Note: the PDK is modified. The flow below ran on IHP SG13G2 with a modified .lib file, in which the cells' delays, pin capacitances and power were randomly rescaled. The results are therefore not those of the original IHP SG13G2. The other PDK files (.lef, .gds, wire RC) are unchanged.

$ cat config.mk
export PLATFORM = ihp-sg13g2
export DESIGN_NAME = debounce_bank
export DESIGN_NICKNAME = d
export VERILOG_FILES = /design/src/rtl/debounce_pkg.sv /design/src/rtl/debounce_chan.sv /design/src/rtl/debounce_bank.sv
export SDC_FILE = /design/constraint.sdc
export NUM_CORES = 1
export LEC_CHECK = 0
export BUFFER_PORTS_ARGS = -buffer_cell sg13g2_buf_2
export CAP_MARGIN = 40
export CORE_ASPECT_RATIO = 1.2
export CORE_MARGIN = 20
export CORE_UTILIZATION = 65
export DETAILED_ROUTE_END_ITERATION = 16
export HOLD_SLACK_MARGIN = 0.03
export LIB_FILES = /design/modified/sg13g2_stdcell_typ_1p20V_25C.lib
export PLACE_DENSITY = 0.84
export SLEW_MARGIN = 10
export SYNTH_ARGS = -nofsm -noshare
export SYNTH_HDL_FRONTEND = slang
export SYNTH_SLANG_ARGS = --single-unit
$ cat constraint.sdc
create_clock -name Clk -period 2.05 [get_ports Clk]
set_input_delay 0.41 -clock Clk [delete_from_list [all_inputs] [get_ports Clk]]
set_output_delay 0.41 -clock Clk [all_outputs]
set_load 0.1 [all_outputs]
$ cat src/rtl/debounce_pkg.sv
// debounce_pkg: shared constants and helpers for the input debouncer bank.
//   clog2()            - ceiling log2, minimum result 1 (sizes counters)
//   *_50MHZ / *_25MHZ  - NDELAY / REPEAT_* defaults for the board clocks
//   *_SIM              - shortened constants for simulation
package debounce_pkg;

    localparam int unsigned SYNC_STAGES_DEFAULT = 2;

    // 24 ms debounce, 500 ms first repeat, 100 ms repeat period
    localparam int unsigned NDELAY_50MHZ       = 1200000;
    localparam int unsigned REPEAT_DELAY_50MHZ = 25000000;
    localparam int unsigned REPEAT_RATE_50MHZ  = 5000000;

    localparam int unsigned NDELAY_25MHZ       = 600000;
    localparam int unsigned REPEAT_DELAY_25MHZ = 12500000;
    localparam int unsigned REPEAT_RATE_25MHZ  = 2500000;

    localparam int unsigned NDELAY_SIM         = 4;
    localparam int unsigned REPEAT_DELAY_SIM   = 10;
    localparam int unsigned REPEAT_RATE_SIM    = 3;

    // Number of bits needed to hold values 0..value-1; never less than 1.
    function automatic int unsigned clog2(input longint unsigned value);
        int unsigned      bits;
        longint unsigned  rem;
        bits = 0;
        rem  = (value > 0) ? value - 1 : 0;
        while (rem > 0) begin
            bits = bits + 1;
            rem  = rem >> 1;
        end
        return (bits == 0) ? 1 : bits;
    endfunction

endpackage

$ cat src/rtl/debounce_chan.sv
// debounce_chan: one debouncer channel.
//   Synchronises the raw pin, requires NDELAY consecutive stable synchronised
//   samples before updating the clean level, and emits registered one-cycle
//   Rise/Fall strobes in the cycle DataClean first shows the new value.
//   Build option DEBOUNCE_REPEAT_EN adds a hold-to-repeat strobe; without it
//   Repeat is the Rise strobe.
// Ports:
//   Clk        in   system clock
//   Rst_n      in   asynchronous active-low reset
//   DataNoisy  in   raw asynchronous pin
//   DataClean  out  debounced level
//   Rise/Fall  out  1-cycle edge strobes of DataClean
//   Repeat     out  1-cycle key-event strobe
module debounce_chan
    import debounce_pkg::*;
#(
    parameter int unsigned NDELAY       = NDELAY_50MHZ,
    parameter int unsigned SYNC_STAGES  = SYNC_STAGES_DEFAULT,
    parameter int unsigned REPEAT_DELAY = REPEAT_DELAY_50MHZ,
    parameter int unsigned REPEAT_RATE  = REPEAT_RATE_50MHZ
) (
    input  logic Clk,
    input  logic Rst_n,
    input  logic DataNoisy,
    output logic DataClean,
    output logic Rise,
    output logic Fall,
    output logic Repeat
);

    localparam int unsigned      CW        = clog2(NDELAY + 1);
    localparam logic [CW-1:0]    COUNT_MAX = CW'(NDELAY);

    if (NDELAY < 1) begin : g_bad_ndelay
        $error("debounce_chan: NDELAY must be >= 1");
    end
    if (SYNC_STAGES < 2) begin : g_bad_sync
        $error("debounce_chan: SYNC_STAGES must be >= 2");
    end
    if (REPEAT_DELAY < 1 || REPEAT_RATE < 1) begin : g_bad_repeat
        $error("debounce_chan: REPEAT_DELAY and REPEAT_RATE must be >= 1");
    end

    logic [SYNC_STAGES-1:0] sync_q;
    logic                   s;
    logic                   sample;
    logic [CW-1:0]          count;
    logic                   upd;
    logic                   rise_now;
    logic                   fall_now;

    always_ff @(posedge Clk or negedge Rst_n) begin
        if (!Rst_n) begin
            sync_q <= '0;
        end else begin
            sync_q <= {sync_q[SYNC_STAGES-2:0], DataNoisy};
        end
    end

    assign s = sync_q[SYNC_STAGES-1];

    // Clean level changes only when the sample has been stable for NDELAY
    // counted cycles and differs from the current clean level.
    always_comb begin
        upd      = (s == sample) && (count == COUNT_MAX) && (DataClean != sample);
        rise_now = upd & sample;
        fall_now = upd & ~sample;
    end

    always_ff @(posedge Clk or negedge Rst_n) begin
        if (!Rst_n) begin
            sample    <= 1'b0;
            count     <= '0;
            DataClean <= 1'b0;
            Rise      <= 1'b0;
            Fall      <= 1'b0;
        end else begin
            Rise <= rise_now;
            Fall <= fall_now;
            if (s != sample) begin
                sample <= s;
                count  <= '0;
            end else if (count == COUNT_MAX) begin
                if (upd) begin
                    DataClean <= sample;
                end
            end else begin
                count <= count + CW'(1);
            end
        end
    end

`ifdef DEBOUNCE_REPEAT_EN
    localparam int unsigned RMAX = (REPEAT_DELAY > REPEAT_RATE) ? REPEAT_DELAY : REPEAT_RATE;
    localparam int unsigned RW   = clog2(RMAX + 1);

    logic [RW-1:0] rpt_cnt;

    // Down-counter: loaded with DELAY-1 on the rising edge so the first
    // repeat lands DELAY cycles after Rise, then reloaded with RATE-1.
    always_ff @(posedge Clk or negedge Rst_n) begin
        if (!Rst_n) begin
            rpt_cnt <= '0;
            Repeat  <= 1'b0;
        end else begin
            Repeat <= 1'b0;
            if (rise_now) begin
                Repeat  <= 1'b1;
                rpt_cnt <= RW'(REPEAT_DELAY - 1);
            end else if (!DataClean || fall_now) begin
                rpt_cnt <= '0;
            end else if (rpt_cnt == '0) begin
                Repeat  <= 1'b1;
                rpt_cnt <= RW'(REPEAT_RATE - 1);
            end else begin
                rpt_cnt <= rpt_cnt - RW'(1);
            end
        end
    end
`else
    assign Repeat = Rise;
`endif

endmodule

$ cat src/rtl/debounce_bank.sv
// debounce_bank: NCH independent debouncer channels for buttons/switches.
//   Optional build macro: DEBOUNCE_REPEAT_EN (hold-to-repeat strobe).
// Ports:
//   Clk        in   system clock
//   Rst_n      in   asynchronous active-low reset
//   DataNoisy  in   [NCH] raw asynchronous inputs, bit i = channel i
//   DataClean  out  [NCH] debounced levels
//   Rise       out  [NCH] 1-cycle strobe on DataClean 0->1
//   Fall       out  [NCH] 1-cycle strobe on DataClean 1->0
//   Repeat     out  [NCH] 1-cycle key-event strobe (Rise, plus hold repeats)
module debounce_bank
    import debounce_pkg::*;
#(
    parameter int unsigned NCH          = 5,
    parameter int unsigned NDELAY       = NDELAY_50MHZ,
    parameter int unsigned SYNC_STAGES  = SYNC_STAGES_DEFAULT,
    parameter int unsigned REPEAT_DELAY = REPEAT_DELAY_50MHZ,
    parameter int unsigned REPEAT_RATE  = REPEAT_RATE_50MHZ
) (
    input  logic           Clk,
    input  logic           Rst_n,
    input  logic [NCH-1:0] DataNoisy,
    output logic [NCH-1:0] DataClean,
    output logic [NCH-1:0] Rise,
    output logic [NCH-1:0] Fall,
    output logic [NCH-1:0] Repeat
);

    for (genvar i = 0; i < NCH; i++) begin : g_chan
        debounce_chan #(
            .NDELAY      (NDELAY),
            .SYNC_STAGES (SYNC_STAGES),
            .REPEAT_DELAY(REPEAT_DELAY),
            .REPEAT_RATE (REPEAT_RATE)
        ) u_chan (
            .Clk       (Clk),
            .Rst_n     (Rst_n),
            .DataNoisy (DataNoisy[i]),
            .DataClean (DataClean[i]),
            .Rise      (Rise[i]),
            .Fall      (Fall[i]),
            .Repeat    (Repeat[i])
        );
    end

endmodule
$ cat ihp-sg13g2_excerpts/config.mk
# Excerpt of ihp-sg13g2/config.mk
# A value set with ?= is a default, which the design's own settings replace.
export DONT_USE_CELLS += \
sg13g2_lgcp_1 \
sg13g2_sighold \
sg13g2_slgcp_1 \
sg13g2_dfrbp_2
export CORE_MARGIN ?= 17.5
export PLACE_DENSITY ?= 0.65
export MIN_ROUTING_LAYER    ?= Metal2
export MAX_ROUTING_LAYER    ?= Metal5
$ cat ihp-sg13g2_excerpts/tech.lef
# Excerpt of ihp-sg13g2/lef/sg13g2_tech.lef
LAYER Metal2
  TYPE ROUTING ;
  DIRECTION VERTICAL ;
  PITCH 0.48 ;
  WIDTH 0.20 ;
END Metal2
LAYER Metal3
  TYPE ROUTING ;
  DIRECTION HORIZONTAL ;
  PITCH 0.42 ;
  WIDTH 0.20 ;
END Metal3
LAYER Metal4
  TYPE ROUTING ;
  DIRECTION VERTICAL ;
  PITCH 0.48 ;
  WIDTH 0.20 ;
END Metal4
LAYER Metal5
  TYPE ROUTING ;
  DIRECTION HORIZONTAL ;
  PITCH 0.42 ;
  WIDTH 0.20 ;
END Metal5
# Excerpt of ihp-sg13g2/lef/sg13g2_stdcell.lef
SITE CoreSite
  CLASS CORE ;
  SIZE 0.48 BY 3.78 ;
END CoreSite
$ cat ihp-sg13g2_excerpts/setRC.tcl
# Excerpt of ihp-sg13g2/setRC.tcl
# Resistance in kohm and capacitance in pF, per um of wire. Final timing uses extracted values instead.
set_layer_rc -layer Metal2 -resistance 2.53519E-03 -capacitance 1.69121E-04
set_layer_rc -layer Metal3 -resistance 1.54329E-03 -capacitance 1.82832E-04
set_layer_rc -layer Metal4 -resistance 6.31424E-04 -capacitance 1.66454E-04
set_layer_rc -layer Metal5 -resistance 6.84051E-04 -capacitance 8.57431E-05
set_wire_rc -signal -resistance 2.07259E-03 -capacitance 1.73072E-04
set_wire_rc -clock -resistance 2.48603E-03 -capacitance 1.44812E-04
$ cat ihp-sg13g2_excerpts/modified/cells.lib
/* modified .lib: these are not the original PDK's values */
/* An excerpt, not the whole library; the values are the modified ones that the flow read. It holds,
   for a selection of cell families, the type with the most instances after synthesis of run 1. It
   also covers part of the worst setup path after synthesis of run 1. Delay tables are given for
   some arcs of that path, cut to the rows and columns near its slews and loads. Further tables are
   examples, with their first few index points only. Everything else is left out. */
/* /design/modified/sg13g2_stdcell_typ_1p20V_25C.lib (modified) */
library (sg13g2_stdcell_typ_1p20V_25C) {
  delay_model : table_lookup;
  capacitive_load_unit (1,pf);
  leakage_power_unit : "1pW";
  time_unit : "1ns";
  voltage_unit : "1V";
  nom_voltage : 1.2;
  power_lut_template (POWER_7x7ds1) {
    variable_1 : input_transition_time;
    variable_2 : total_output_net_capacitance;
  }
  lu_table_template (TIMING_DELAY_7x7ds1) {
    variable_1 : input_net_transition;
    variable_2 : total_output_net_capacitance;
  }
  power_lut_template (passive_POWER_7x1ds1) {
    variable_1 : input_transition_time;
  }
  cell (sg13g2_a21o_1) {
    area : 12.7008;
    cell_leakage_power : 281.767;
    pin (X) {
      direction : "output";
      function : "((A1*A2)+B1)";
      timing () {
        related_pin : "A1";
        timing_sense : positive_unate;
        timing_type : combinational;
        cell_rise (TIMING_DELAY_7x7ds1) {
          index_1 ("0.0186, 0.0966, 0.174");
          index_2 ("0.001, 0.0234");
          values ( \
            "0.0403843, 0.07573", \
            "0.0583215, 0.0937295", \
            "0.0710335, 0.107003" \
          );
        }
      }
    }
    pin (A1) {
      direction : "input";
      capacitance : 0.00331545;
    }
    pin (A2) {
      direction : "input";
      capacitance : 0.00342495;
    }
    pin (B1) {
      direction : "input";
      capacitance : 0.00321059;
    }
  }
  cell (sg13g2_and2_1) {
    area : 9.072;
    cell_leakage_power : 154.123;
    pin (X) {
      direction : "output";
      function : "(A*B)";
      timing () {
        related_pin : "A";
        timing_sense : positive_unate;
        timing_type : combinational;
        cell_rise (TIMING_DELAY_7x7ds1) {
          index_1 ("0.0186, 0.0966, 0.174");
          index_2 ("0.001, 0.0234");
          values ( \
            "0.0371266, 0.0756459", \
            "0.0551528, 0.0942172", \
            "0.0669822, 0.106509" \
          );
        }
      }
    }
    pin (A) {
      direction : "input";
      capacitance : 0.00289852;
    }
    pin (B) {
      direction : "input";
      capacitance : 0.00289118;
    }
  }
  cell (sg13g2_buf_1) {
    area : 7.2576;
    cell_leakage_power : 208.499;
    pin (X) {
      direction : "output";
      function : "A";
      timing () {
        related_pin : "A";
        timing_sense : positive_unate;
        timing_type : combinational;
        cell_rise (TIMING_DELAY_7x7ds1) {
          index_1 ("0.0186, 0.0966");
          index_2 ("0.0648, 0.108");
          values ( \
            "0.150032, 0.22813", \
            "0.172048, 0.250266" \
          );
        }
      }
    }
    pin (A) {
      direction : "input";
      capacitance : 0.00248973;
    }
  }
  cell (sg13g2_dfrbpq_1) {
    area : 48.9888;
    cell_leakage_power : 934.244;
    pin (Q) {
      direction : "output";
      function : "IQ";
      timing () {
        related_pin : "CLK";
        timing_sense : non_unate;
        timing_type : rising_edge;
        cell_rise (TIMING_DELAY_7x7ds1) {
          index_1 ("0.0186, 0.0966, 0.174");
          index_2 ("0.001, 0.0234");
          values ( \
            "0.0812822, 0.115209", \
            "0.100819, 0.135045", \
            "0.114167, 0.14833" \
          );
        }
      }
    }
    pin (CLK) {
      direction : "input";
      capacitance : 0.00326822;
      internal_power () {
        rise_power (passive_POWER_7x1ds1) {
          index_1 ("0.0186, 0.0966");
          values ( \
            "0.017233, 0.0166304" \
          );
        }
      }
    }
    pin (D) {
      direction : "input";
      capacitance : 0.00167515;
    }
    pin (RESET_B) {
      direction : "input";
      capacitance : 0.00600226;
    }
    ff (IQ,IQN) {
      clear : "RESET_B'";
      clocked_on : "CLK";
      next_state : "D";
    }
  }
  cell (sg13g2_inv_1) {
    area : 5.4432;
    cell_leakage_power : 98.915;
    pin (Y) {
      direction : "output";
      function : "!(A)";
      timing () {
        related_pin : "A";
        timing_sense : negative_unate;
        timing_type : combinational;
        cell_rise (TIMING_DELAY_7x7ds1) {
          index_1 ("0.0186, 0.0966");
          index_2 ("0.001, 0.0234");
          values ( \
            "0.0119275, 0.0492402", \
            "0.0231034, 0.0738798" \
          );
        }
      }
    }
    pin (A) {
      direction : "input";
      capacitance : 0.00341227;
    }
  }
  cell (sg13g2_mux2_1) {
    area : 18.144;
    cell_leakage_power : 253.729;
    pin (X) {
      direction : "output";
      function : "(!S*A0)+(S*A1)";
      timing () {
        related_pin : "A0";
        timing_sense : positive_unate;
        timing_type : combinational;
        cell_rise (TIMING_DELAY_7x7ds1) {
          index_1 ("0.0186, 0.0966, 0.174");
          index_2 ("0.001, 0.0234");
          values ( \
            "0.0412141, 0.0780547", \
            "0.0597405, 0.0967547", \
            "0.0723476, 0.109828" \
          );
        }
      }
    }
    pin (A0) {
      direction : "input";
      capacitance : 0.00380935;
    }
    pin (A1) {
      direction : "input";
      capacitance : 0.00395192;
    }
    pin (S) {
      direction : "input";
      capacitance : 0.00691892;
    }
  }
  cell (sg13g2_nand3_1) {
    area : 9.072;
    cell_leakage_power : 129.905;
    pin (Y) {
      direction : "output";
      function : "!(A*B*C)";
      timing () {
        related_pin : "A";
        timing_sense : negative_unate;
        timing_type : combinational;
        cell_rise (TIMING_DELAY_7x7ds1) {
          index_1 ("0.0186, 0.0966, 0.174");
          index_2 ("0.001, 0.0234, 0.039");
          values ( \
            "0.0143464, 0.0500568, 0.0742706", \
            "0.0276048, 0.0741261, 0.0991183", \
            "0.0341838, 0.0932529, 0.121125" \
          );
        }
      }
    }
    pin (A) {
      direction : "input";
      capacitance : 0.00325414;
    }
    pin (B) {
      direction : "input";
      capacitance : 0.00340072;
    }
    pin (C) {
      direction : "input";
      capacitance : 0.00336646;
    }
  }
  cell (sg13g2_nor2_1) {
    area : 7.2576;
    cell_leakage_power : 90.3866;
    pin (Y) {
      direction : "output";
      function : "!(A+B)";
      timing () {
        related_pin : "A";
        timing_sense : negative_unate;
        timing_type : combinational;
        cell_rise (TIMING_DELAY_7x7ds1) {
          index_1 ("0.0186, 0.0966");
          index_2 ("0.001, 0.0234, 0.039");
          values ( \
            "0.0222324, 0.091646, 0.139229", \
            "0.0347736, 0.108141, 0.155884" \
          );
        }
      }
      internal_power () {
        related_pin : "B";
        rise_power (POWER_7x7ds1) {
          index_1 ("0.0186, 0.0966");
          index_2 ("0.001, 0.0234");
          values ( \
            "0.00246908, 0.0029309", \
            "0.00237688, 0.00265092" \
          );
        }
      }
    }
    pin (A) {
      direction : "input";
      capacitance : 0.00349678;
    }
    pin (B) {
      direction : "input";
      capacitance : 0.00335692;
    }
  }
  cell (sg13g2_o21ai_1) {
    area : 9.072;
    cell_leakage_power : 119.042;
    pin (Y) {
      direction : "output";
      function : "!((A1+A2)*B1)";
      timing () {
        related_pin : "A1";
        timing_sense : negative_unate;
        timing_type : combinational;
        cell_rise (TIMING_DELAY_7x7ds1) {
          index_1 ("0.0186, 0.0966, 0.174");
          index_2 ("0.001, 0.0234, 0.039");
          values ( \
            "0.0414417, 0.138649, 0.20521", \
            "0.0591159, 0.15874, 0.225477", \
            "0.0706081, 0.175934, 0.242915" \
          );
        }
      }
    }
    pin (A1) {
      direction : "input";
      capacitance : 0.00387728;
    }
    pin (A2) {
      direction : "input";
      capacitance : 0.00384169;
    }
    pin (B1) {
      direction : "input";
      capacitance : 0.00369107;
    }
  }
  cell (sg13g2_or4_1) {
    area : 14.5152;
    cell_leakage_power : 105.493;
    pin (X) {
      direction : "output";
      function : "(A+B+C+D)";
      timing () {
        related_pin : "A";
        timing_sense : positive_unate;
        timing_type : combinational;
        cell_rise (TIMING_DELAY_7x7ds1) {
          index_1 ("0.0186, 0.0966, 0.174");
          index_2 ("0.001, 0.0234");
          values ( \
            "0.0601195, 0.1221", \
            "0.0984607, 0.160305", \
            "0.124955, 0.187899" \
          );
        }
      }
    }
    pin (A) {
      direction : "input";
      capacitance : 0.00256197;
    }
    pin (B) {
      direction : "input";
      capacitance : 0.00247218;
    }
    pin (C) {
      direction : "input";
      capacitance : 0.00243975;
    }
    pin (D) {
      direction : "input";
      capacitance : 0.00235847;
    }
  }
  cell (sg13g2_xor2_1) {
    area : 14.5152;
    cell_leakage_power : 179.272;
    pin (X) {
      direction : "output";
      function : "(A^B)";
      timing () {
        related_pin : "A";
        timing_sense : non_unate;
        timing_type : combinational;
        cell_rise (TIMING_DELAY_7x7ds1) {
          index_1 ("0.0186, 0.0966, 0.174");
          index_2 ("0.001, 0.0234");
          values ( \
            "0.0534408, 0.173507", \
            "0.079479, 0.203628", \
            "0.0954135, 0.228983" \
          );
        }
      }
      internal_power () {
        related_pin : "B";
        rise_power (POWER_7x7ds1) {
          index_1 ("0.0186, 0.0966, 0.174");
          index_2 ("0.001, 0.0234, 0.039");
          values ( \
            "0.00920272, 0.00866047, 0.00838013", \
            "0.00830023, 0.00822833, 0.0080472", \
            "0.00809865, 0.00812608, 0.00799315" \
          );
        }
      }
    }
    pin (A) {
      direction : "input";
      capacitance : 0.00775611;
    }
    pin (B) {
      direction : "input";
      capacitance : 0.00693307;
    }
  }
}
The following results are with the modified .lib, not the original.
# Yosys cells after proc, flatten, opt, wreduce, memory -nomap -nowiden
# Cells that the tools add are included.
[totals]
input_bits = 7
ff_bits = 135
out_inout_bits = 20
[classes]
eq_ne = 25
add_sub_neg = 5
n_reduce_logical = 15
mux = 10
n_bitwise = 20
[ops]
columns = ["cell", "count"]
rows = [
  ["$mux 21", 10],
  ["$add 21x1->21 const B", 5],
  ["$eq 21x21->1 const B", 5],
  ["$reduce_and 3->1", 5],
  ["$and 1x1->1", 10],
  ["$logic_and 1x1->1", 10],
  ["$ne 1x1->1", 10],
  ["$ne 2x1->1 const B", 5],
  ["$not 1->1", 10],
  ["$eq 1x1->1", 5],
]

# Logic depth before layout (Yosys ltp)
# Gate-level depths: netlist of run 1.
[depth]
ltp_word = 4
depth_mapped = 7

# Modules after synthesis
# A second synthesis of run 1 with hierarchy kept.
[unflattened]
cells_unflattened = 660
area_unflattened_um2 = 12083.9
[modules_own_cells]
columns = ["module", "area_per_inst_um2", "n_inst", "cells_each"]
rows = [
  ["debounce_chan", 2416.8, 5, 132],
]

# Worst setup path before layout of run 1
# Ideal clock, no wire load.
[synth_timing]
kind = "register to output"
startpoint = "register g_chan[4].u_chan.DataClean"
endpoint = "output port DataClean[4]"
path_buffers = 1
slack_ns = 1.327
stages_incl_launch_ff = 2
arrival_time_ns = 0.313
cell_sequence = "dfrbpq_1 > buf_1"
[synth_rtl]
columns = ["element", "line", "rtl"]
rows = [
  ["start: declaration", "debounce_chan.sv:25", "output logic DataClean,"],
  ["start signal: assignment", "debounce_chan.sv:85", "DataClean <= sample;"],
  ["end: declaration", "debounce_bank.sv:23", "output logic [NCH-1:0] DataClean,"],
]
# No word-level cell between the ends.

# Worst setup path after layout of run 1
[layout_timing]
startpoint = "register g_chan[4].u_chan.DataClean"
endpoint = "output port DataClean[4]"
# No word-level cell between the ends.

# Cells and area after synthesis of run 1, for the excerpt's cell types
[synth_cells_by_type]
columns = ["lib_cell", "count", "area_um2"]
rows = [
  ["dfrbpq_1", 135, 6613.5],
  ["nor2_1", 122, 885.4],
  ["xor2_1", 71, 1030.6],
  ["buf_1", 44, 319.3],
  ["nand3_1", 41, 372.0],
  ["inv_1", 24, 130.6],
  ["and2_1", 9, 81.6],
  ["or4_1", 4, 58.1],
  ["o21ai_1", 4, 36.3],
  ["mux2_1", 3, 54.4],
  ["a21o_1", 1, 12.7],
  ["other types (14)", 165, 1776.3],
  ["all cells", 623, 11370.8],
]

# Worst setup path after synthesis of run 1, arc by arc
# Ideal clock, no wire load.
[synth_path_start]
kind = "register to output"
launch_clock_arrival_ns = 0.0000
[synth_arcs]
columns = ["lib_cell", "pins", "edges", "in_slew_ns", "load_pF", "cell_delay_ns"]
rows = [
  ["dfrbpq_1", "CLK to Q", "rise to rise", 0.0000, 0.0135, 0.0955],
  ["buf_1", "A to X", "rise to rise", 0.0338, 0.1000, 0.2180],
]
[synth_capture]
arrival_time_ns = 0.3134
t_required_ns = 1.6400
slack_ns = 1.3266

The following results are with the modified .lib, not the original.
==> impl_results.md, run 1 <==
- Final antenna-violating net count: 0
- Metal3 routed WL: 6670 microns
- CP Capture Type: output pin
- Area delta synth->final: 14.7%
- Iter 0 DRT Violations: 246
- CP max stage cell: buf_2
- WP data required: 1.64 ns
- # setup viols final: 0
- Post-route Metal2 wirelength: 9940 microns
- Slew Viols, Final: 0
- Final net count: 695
- Antenna Cells: 0
- Cell chain of the critical path: buf_2
- FMAX: 1.12 GHz
- Syn_nets: 630
- Skew-Pair Late Insertion Delay: 0.23 ns
- Clock slew at reported path FFs: 0.02 ns
- Number of well taps: 0
- First drt pass iteration count: 4
- Status: complete, but fails checks
- Worst path max stage delay: 0.14 ns
- Simple logic cell fraction of the synthesized area: 0.235
- First-pass GRT wire length: 28000 microns
- Share of layout cells above drive strength 1: 0.115
- Crit path max fanout: 4
- YS warnings: 1
- Width of the die: 161 microns
- CTS Buffer Depth: 3
- Failing checks: fanout limit
- Routed WL: 17200 microns
- Grt total ovfl: 0
- Synthesized netlist cell count: 623
- Setup Skew: 0.00898 ns
- Pins over their fanout limit: 1
- Top-count cell post-synth: dfrbpq_1
- Overall Global Routing Usage: 0.0807
- Rows: 37
- Max-slew headroom: 0.881
- Number of top-level pins: 27
- Core Region: 16900 sq um
- Final worst path period need: 0.891 ns
- Max-cap viol count: 0
- Routed WL per cell: 24.8 microns
- PostCTS Resize Cnt: 0
- Root Driver: buf_8
- Worst Setup Path Type: reg -> out
- Cell Pwr Density: 819 nW/um^2
- Main combinational cell family by area after synthesis: simple AND/OR/NAND/NOR gates
- Inserted Clock Buffers: 49
- Starting Density: 0.675
- Highest Signal Layer: Metal5
- Sequential fraction of the synthesis area: 0.582
- Worst hold path type: reg -> reg
- RSZ-0062 raised after global routing: no
- Metal4 WL: 554 microns
- Worst setup margin: 1.16 ns
- Total setup buffers inserted after CTS: 0
- Count of cell types in the netlist: 25
- CP arrival: 0.48 ns
- Worst VDD drop: 11.0 mV
- CTS Hold Buffers Added: 0
- Seq cells post-synth: 135
- Leakage power total: 426 nW
- Most frequent cells after synthesis: dfrbpq_1, nor2_1, xor2_1
- Mapped cell area: 11400 sq um
- Ys flop type: dfrbpq_1
- Post-synth top area cell: dfrbpq_1
- Critical path buffer and inverter count: 1
- Post-synthesis mux area share: 0.00479
- Compound-Gate Fraction of Synth Area: 0.00431
- Synth top area share: 0.582
- Synth Area per Inst: 18.3 sq um
- RD Place Congestion: 0.500
- Final TNS setup: 0 ns
- Fraction of the cycle the final worst path needs: 0.435
- Clk sinks: 135
- Die Height: 185 microns
- Top cells by area, synth: dfrbpq_1, xor2_1, nor2_1
- Hold Vio Cnt, Final: 0
- Vias in the first global route: 4439
- Post-Place Worst Slack: 1.00 ns
- Area share of xor/xnor cells in the synthesized design: 0.130
- Least-Margin Pin Slew: 0.299 ns
- H-tree depth: 5
- Initial antenna violation count: 0
- Cell family with most CP delay: buffers and inverters
- CP Launch Type: flip-flop
- Vias per Instance: 6.45
- Largest net degree at the start of global routing: 17
- Port-buffer cells: 26
- Post-detail-place hpwl: 11300 microns
- DRC: 0
- Die Area: 29700 sq um
- CTS tree: done
- Vias: 4473
-- final timing paths --
check	startpoint	endpoint	slack (ns)	depth (start not counted)
min reg2reg	g_chan[1].u_chan.sync_q[0]$_DFF_PN0_	g_chan[1].u_chan.sync_q[1]$_DFF_PN0_	0.1	0
max reg2reg	g_chan[0].u_chan.count[1]$_DFFE_PN0P_	g_chan[0].u_chan.count[17]$_DFFE_PN0P_	1.20	5
max	g_chan[4].u_chan.DataClean$_DFFE_PN0P_	DataClean[4]	1.16	1
min	g_chan[1].u_chan.sync_q[0]$_DFF_PN0_	g_chan[1].u_chan.sync_q[1]$_DFF_PN0_	0.1	0
max in group asynchronous	Rst_n	g_chan[2].u_chan.DataClean$_DFFE_PN0P_	1.24	4
min in group asynchronous	Rst_n	g_chan[2].u_chan.count[5]$_DFFE_PN0P_	0.33	1
-- logic make-up (layout without fill, tap and decap cells) --
kind of cell              after synthesis  after routing
buffers and inverters                  72            142
AOI/OAI and AO/OA                       5              5
xor gates and xnor gates              102            102
muxes                                   3              3
DFF                                   135            135
and+or+nand+nor                       306            306
-- cell type report --
class                           count  area (sq um)
Clock buffer                       49          1500
Clock inverter                      7          38.1
Fill cell                         601          3810
Inverter                           24           131
Multi-Input combinational cell    416          4260
Sequential cell                   135          6610
Timing Repair Buffer               62           497
-- registers in the layout, summed over array words and instances (netlist names) --
name and count:
g_chan.u_chan.Fall 5, g_chan.u_chan.count 105, g_chan.u_chan.sample 5, g_chan.u_chan.sync_q 10, g_chan.u_chan.Repeat 5, g_chan.u_chan.DataClean 5
-- cells in the final DEF (no fill, tap or decap), drive strengths merged, types with 21 or more instances in the layout --
master and instances:
dfrbpq 135, nor2 123, buf 111, xor2 71
nand3 41, nand2 40, inv 31, xnor2 31
nand4 27, nor3 21
-- metal layers --
metal | up-vias | global-route usage
Metal1 | 2285 | -
Metal2 | 2084 | 0.229
Metal3 | 101 | 0.109
Metal4 | 3 | 0
Metal5 | - | 0
-- stage by stage --
stage / instance area (sq um) / hold WS [ns] / utilization / cells / power [mW]
global route: 13000 / 0.0965 / 0.774 / 693 / 10.8
global placement: 11500 / 0.0951 / 0.682 / 637 / 5.95
finish: 13000 / 0.0991 / 0.774 / 693 / 10.7
detailed placement: 11500 / 0.0966 / 0.682 / 637 / 5.96
floorplan: 11400 / 0.0946 / - / 623 / 5.89
CTS: 13000 / 0.0999 / 0.774 / 693 / 10.7
-- where the power goes --
| group | internal (mW) | switching (mW) |
|---|---|---|
| logic | 0.0792 | 0.116 |
| registers | 5.68 | 0.0562 |
| clock network | 3.70 | 1.05 |
| total | 9.46 | 1.22 |
Note: power is estimated with default switching activity, not from simulation.
==> run 2, diff against run 1 <==
--- a/config.mk
+++ b/config.mk
@@ -9,11 +9,11 @@
 export CAP_MARGIN = 40
 export CORE_ASPECT_RATIO = 1.2
 export CORE_MARGIN = 20
-export CORE_UTILIZATION = 65
+export CORE_UTILIZATION = 54
 export DETAILED_ROUTE_END_ITERATION = 16
 export HOLD_SLACK_MARGIN = 0.03
 export LIB_FILES = /design/modified/sg13g2_stdcell_typ_1p20V_25C.lib
-export PLACE_DENSITY = 0.84
+export PLACE_DENSITY = 0.74
 export SLEW_MARGIN = 10
 export SYNTH_ARGS = -nofsm -noshare
 export SYNTH_HDL_FRONTEND = slang
==> constraint.sdc (replaced) <==
create_clock -name Clk -period 0.8 [get_ports Clk]
set_input_delay 0.16 -clock Clk [delete_from_list [all_inputs] [get_ports Clk]]
set_output_delay 0.16 -clock Clk [all_outputs]
set_load 0.1 [all_outputs]
The following results are with the modified .lib, not the original.
==> impl_results.md, run 2 (synthesized netlist as in run 1, its figures left out) <==
- Share of layout cells above drive strength 1: 0.126 (+0.0109)
- Final antenna-violating net count: 0 (unchanged)
- Worst Setup Path Type: reg -> reg
- DRC: 0 (unchanged)
- Final instance area: 13400 sq um (+2.5%)
- CP Capture Type: flip-flop
- R2R depth: 5 (unchanged)
- Setup Skew: 0.0108 ns (+0.00185 ns)
- Starting Density: 0.556 (-0.119)
- Vias per Instance: 6.06 (-6.1%)
- Max-cap viol count: 0 (unchanged)
- Final TNS setup: 0 ns (unchanged)
- CP Launch Type: flip-flop
- Iter 0 DRT Violations: 227 (-7.7%)
- Worst hold path type: reg -> reg
- Hold Vio Cnt, Final: 0 (unchanged)
- Metal4 WL: 274 microns (-51%)
- Grt total ovfl: 0 (unchanged)
- Slew Viols, Final: 0 (unchanged)
- Largest Register: g_chan.u_chan.count
- Width of the die: 172 microns (+7.3%)
- Metal4 Use GR: 0 (unchanged)
- DP Area: 11700 sq um (+2.1%)
- Die Height: 199 microns (+7.6%)
- Leakage power total: 607 nW (+43%)
- Number of top-level pins: 27 (unchanged)
- FMAX: 1.31 GHz
- Clk sinks: 135 (unchanged)
- Max-slew headroom: 0.924 (+0.0437)
- Worst reg-to-reg setup slack: 0.04 ns (-1.16 ns)
- Hold Slack: 0.0953 ns (-0.00385 ns)
- Core Region: 20500 sq um (+21%)
- PostCTS Resize Cnt: 0 (unchanged)
- CTS tree: done
- Worst Hold Launch: g_chan[3].u_chan.sync_q[0]$_DFF_PN0_
- GR Util Metal3: 0.0930 (-0.0162)
- Gr busiest metal: Metal2
- Least-Margin Pin Slew: 0.190 ns (-0.110 ns)
- Pins over their fanout limit: 1 (unchanged)
- Post-detail-place hpwl: 11300 microns (-0.21%)
- H-tree depth: 5 (unchanged)
- Die Area: 34300 sq um (+15%)
- Worst VDD drop: 24.7 mV (+120%)
- # setup viols final: 0 (unchanged)
- Crit path max fanout: 7 (+3)
- Metal2 Use GR: 0.188 (-0.0415)
- Antenna Cells: 0 (unchanged)
- Max reg flops: 105 (unchanged)
- Worst Hold End: g_chan[3].u_chan.sync_q[1]$_DFF_PN0_
- Biggest regs: g_chan.u_chan.count: 105 flops, g_chan.u_chan.sync_q: 10 flops
- Number of well taps: 0 (unchanged)
- RSZ-0062 raised after global routing: no
- Final net count: 722 (+3.9%)
- WP data required: 0.97 ns (-0.67 ns)
- Largest net degree at the start of global routing: 17 (unchanged)
- First-pass GRT wire length: 27300 microns (-2.6%)
- Vias in the first global route: 4530 (+2.1%)
- Hold path depth: 0 (unchanged)
- Port-buffer cells: 26 (unchanged)
- Overall Global Routing Usage: 0.0677 (-0.0130)
- Clock slew at reported path FFs: 0.02 ns (about the same)
- Area delta synth->final: 17.5%
- CP arrival: 0.93 ns (+0.45 ns)
- Cell Pwr Density: 2050 nW/um^2 (+150%)
- Failing checks: fanout limit
- Fraction of the cycle the final worst path needs: 0.951
- Multi-input gate area: 4260 sq um (unchanged)
- Skew-Pair Late Insertion Delay: 0.24 ns (about the same)
- Layout fillers: 929 (+55%)
- Register Area: 6610 sq um (unchanged)
- Post-route Metal2 wirelength: 9920 microns (-0.14%)
- Status: complete, but fails checks
- Routed WL: 16600 microns (-3.5%)
- Initial antenna violation count: 0 (unchanged)
- Metal3 routed WL: 6370 microns (-4.5%)
- Root Driver: buf_8
- Most common cell after layout, fill and taps aside: dfrbpq_1
- Routed WL per cell: 23.0 microns (-7.1%)
- Rows: 41 (+11%)
- Vias: 4365 (-2.4%)
- Most frequent cells in the layout: dfrbpq_1, nor2_1, xor2_1
- Worst reg2reg startpoint: g_chan[2].u_chan.count[0]$_DFFE_PN0P_
- Final worst path period need: 0.761 ns
- First drt pass iteration count: 4 (unchanged)
- RD Place Congestion: 0.486 (-2.8%)
- R2R Path End: g_chan[2].u_chan.count[10]$_DFFE_PN0P_
- CTS Buffer Depth: 3 (unchanged)
- Inserted Clock Buffers: 49 (unchanged)
[run 2: changes by cell type in the layout (fill, tap and decap cells not counted), sizes merged]
cell,change
buf,+22
dlygate4sd3,+5
[run 2: metal layers]
layer,vias up,part of all wire
Metal2,1982,0.60
Metal1,2334,-
Metal4,0,0.017
Metal5,-,0
Metal3,49,0.38
[run 2: through the flow]
step                      instances   util  total power [mW]  setup WS (ns)
after floorplan                 623      -              15.1         0.0866
after global placement          659  0.574              15.3         0.0858
after detailed placement        659  0.574              15.3         0.0490
after CTS                       720  0.653              27.5         0.0403
after global routing            720  0.653              27.9        0.00571
final                           720  0.653              27.4         0.0394
[run 2: layout make-up]
| class | count | share of cell area |
|---|---|---|
| flip-flops and latches | 135 | 0.495 |
| multi-input cells | 416 | 0.318 |
| clock buffers | 49 | 0.113 |
| repair buffers | 89 | 0.0615 |
| inverters | 24 | 0.00977 |
| clock inverters | 7 | 0.00285 |
[run 2: report_power, final]
group	switching, mW	total [mW]	internal (mW)
Combinational	0.303	0.579	0.276
Sequential	0.137	14.7	14.6
Clock	2.67	12.1	9.48
[run 2: how the worst max path moves through the flow]
stage                                                      from  cells past startpoint                                      to  slack, ns
after floorplan           g_chan[3].u_chan.count[0]$_DFFE_PN0P_                      6  g_chan[3].u_chan.count[18]$_DFFE_PN0P_       0.09
after global placement    g_chan[2].u_chan.count[0]$_DFFE_PN0P_                      5  g_chan[2].u_chan.count[17]$_DFFE_PN0P_       0.09
after detailed placement  g_chan[2].u_chan.count[0]$_DFFE_PN0P_                      5  g_chan[2].u_chan.count[10]$_DFFE_PN0P_       0.05
after CTS                 g_chan[2].u_chan.count[0]$_DFFE_PN0P_                      5  g_chan[2].u_chan.count[10]$_DFFE_PN0P_       0.04
after global routing      g_chan[2].u_chan.count[0]$_DFFE_PN0P_                      5  g_chan[2].u_chan.count[10]$_DFFE_PN0P_      0.006
final                     g_chan[2].u_chan.count[0]$_DFFE_PN0P_                      5  g_chan[2].u_chan.count[10]$_DFFE_PN0P_       0.04
[run 2: worst max-delay path, stage by stage (launching register included)]
cell      delay, ns
dfrbpq_1       0.13
nand4_1        0.16
nor2_1         0.17
nand4_1        0.11
xor2_1         0.11
nor2_1         0.03
[run 2: what timing repair did]
action                    CTS  global route
setup buffers               0             0
hold buffers                5             0
hold endpoints to repair    5             0
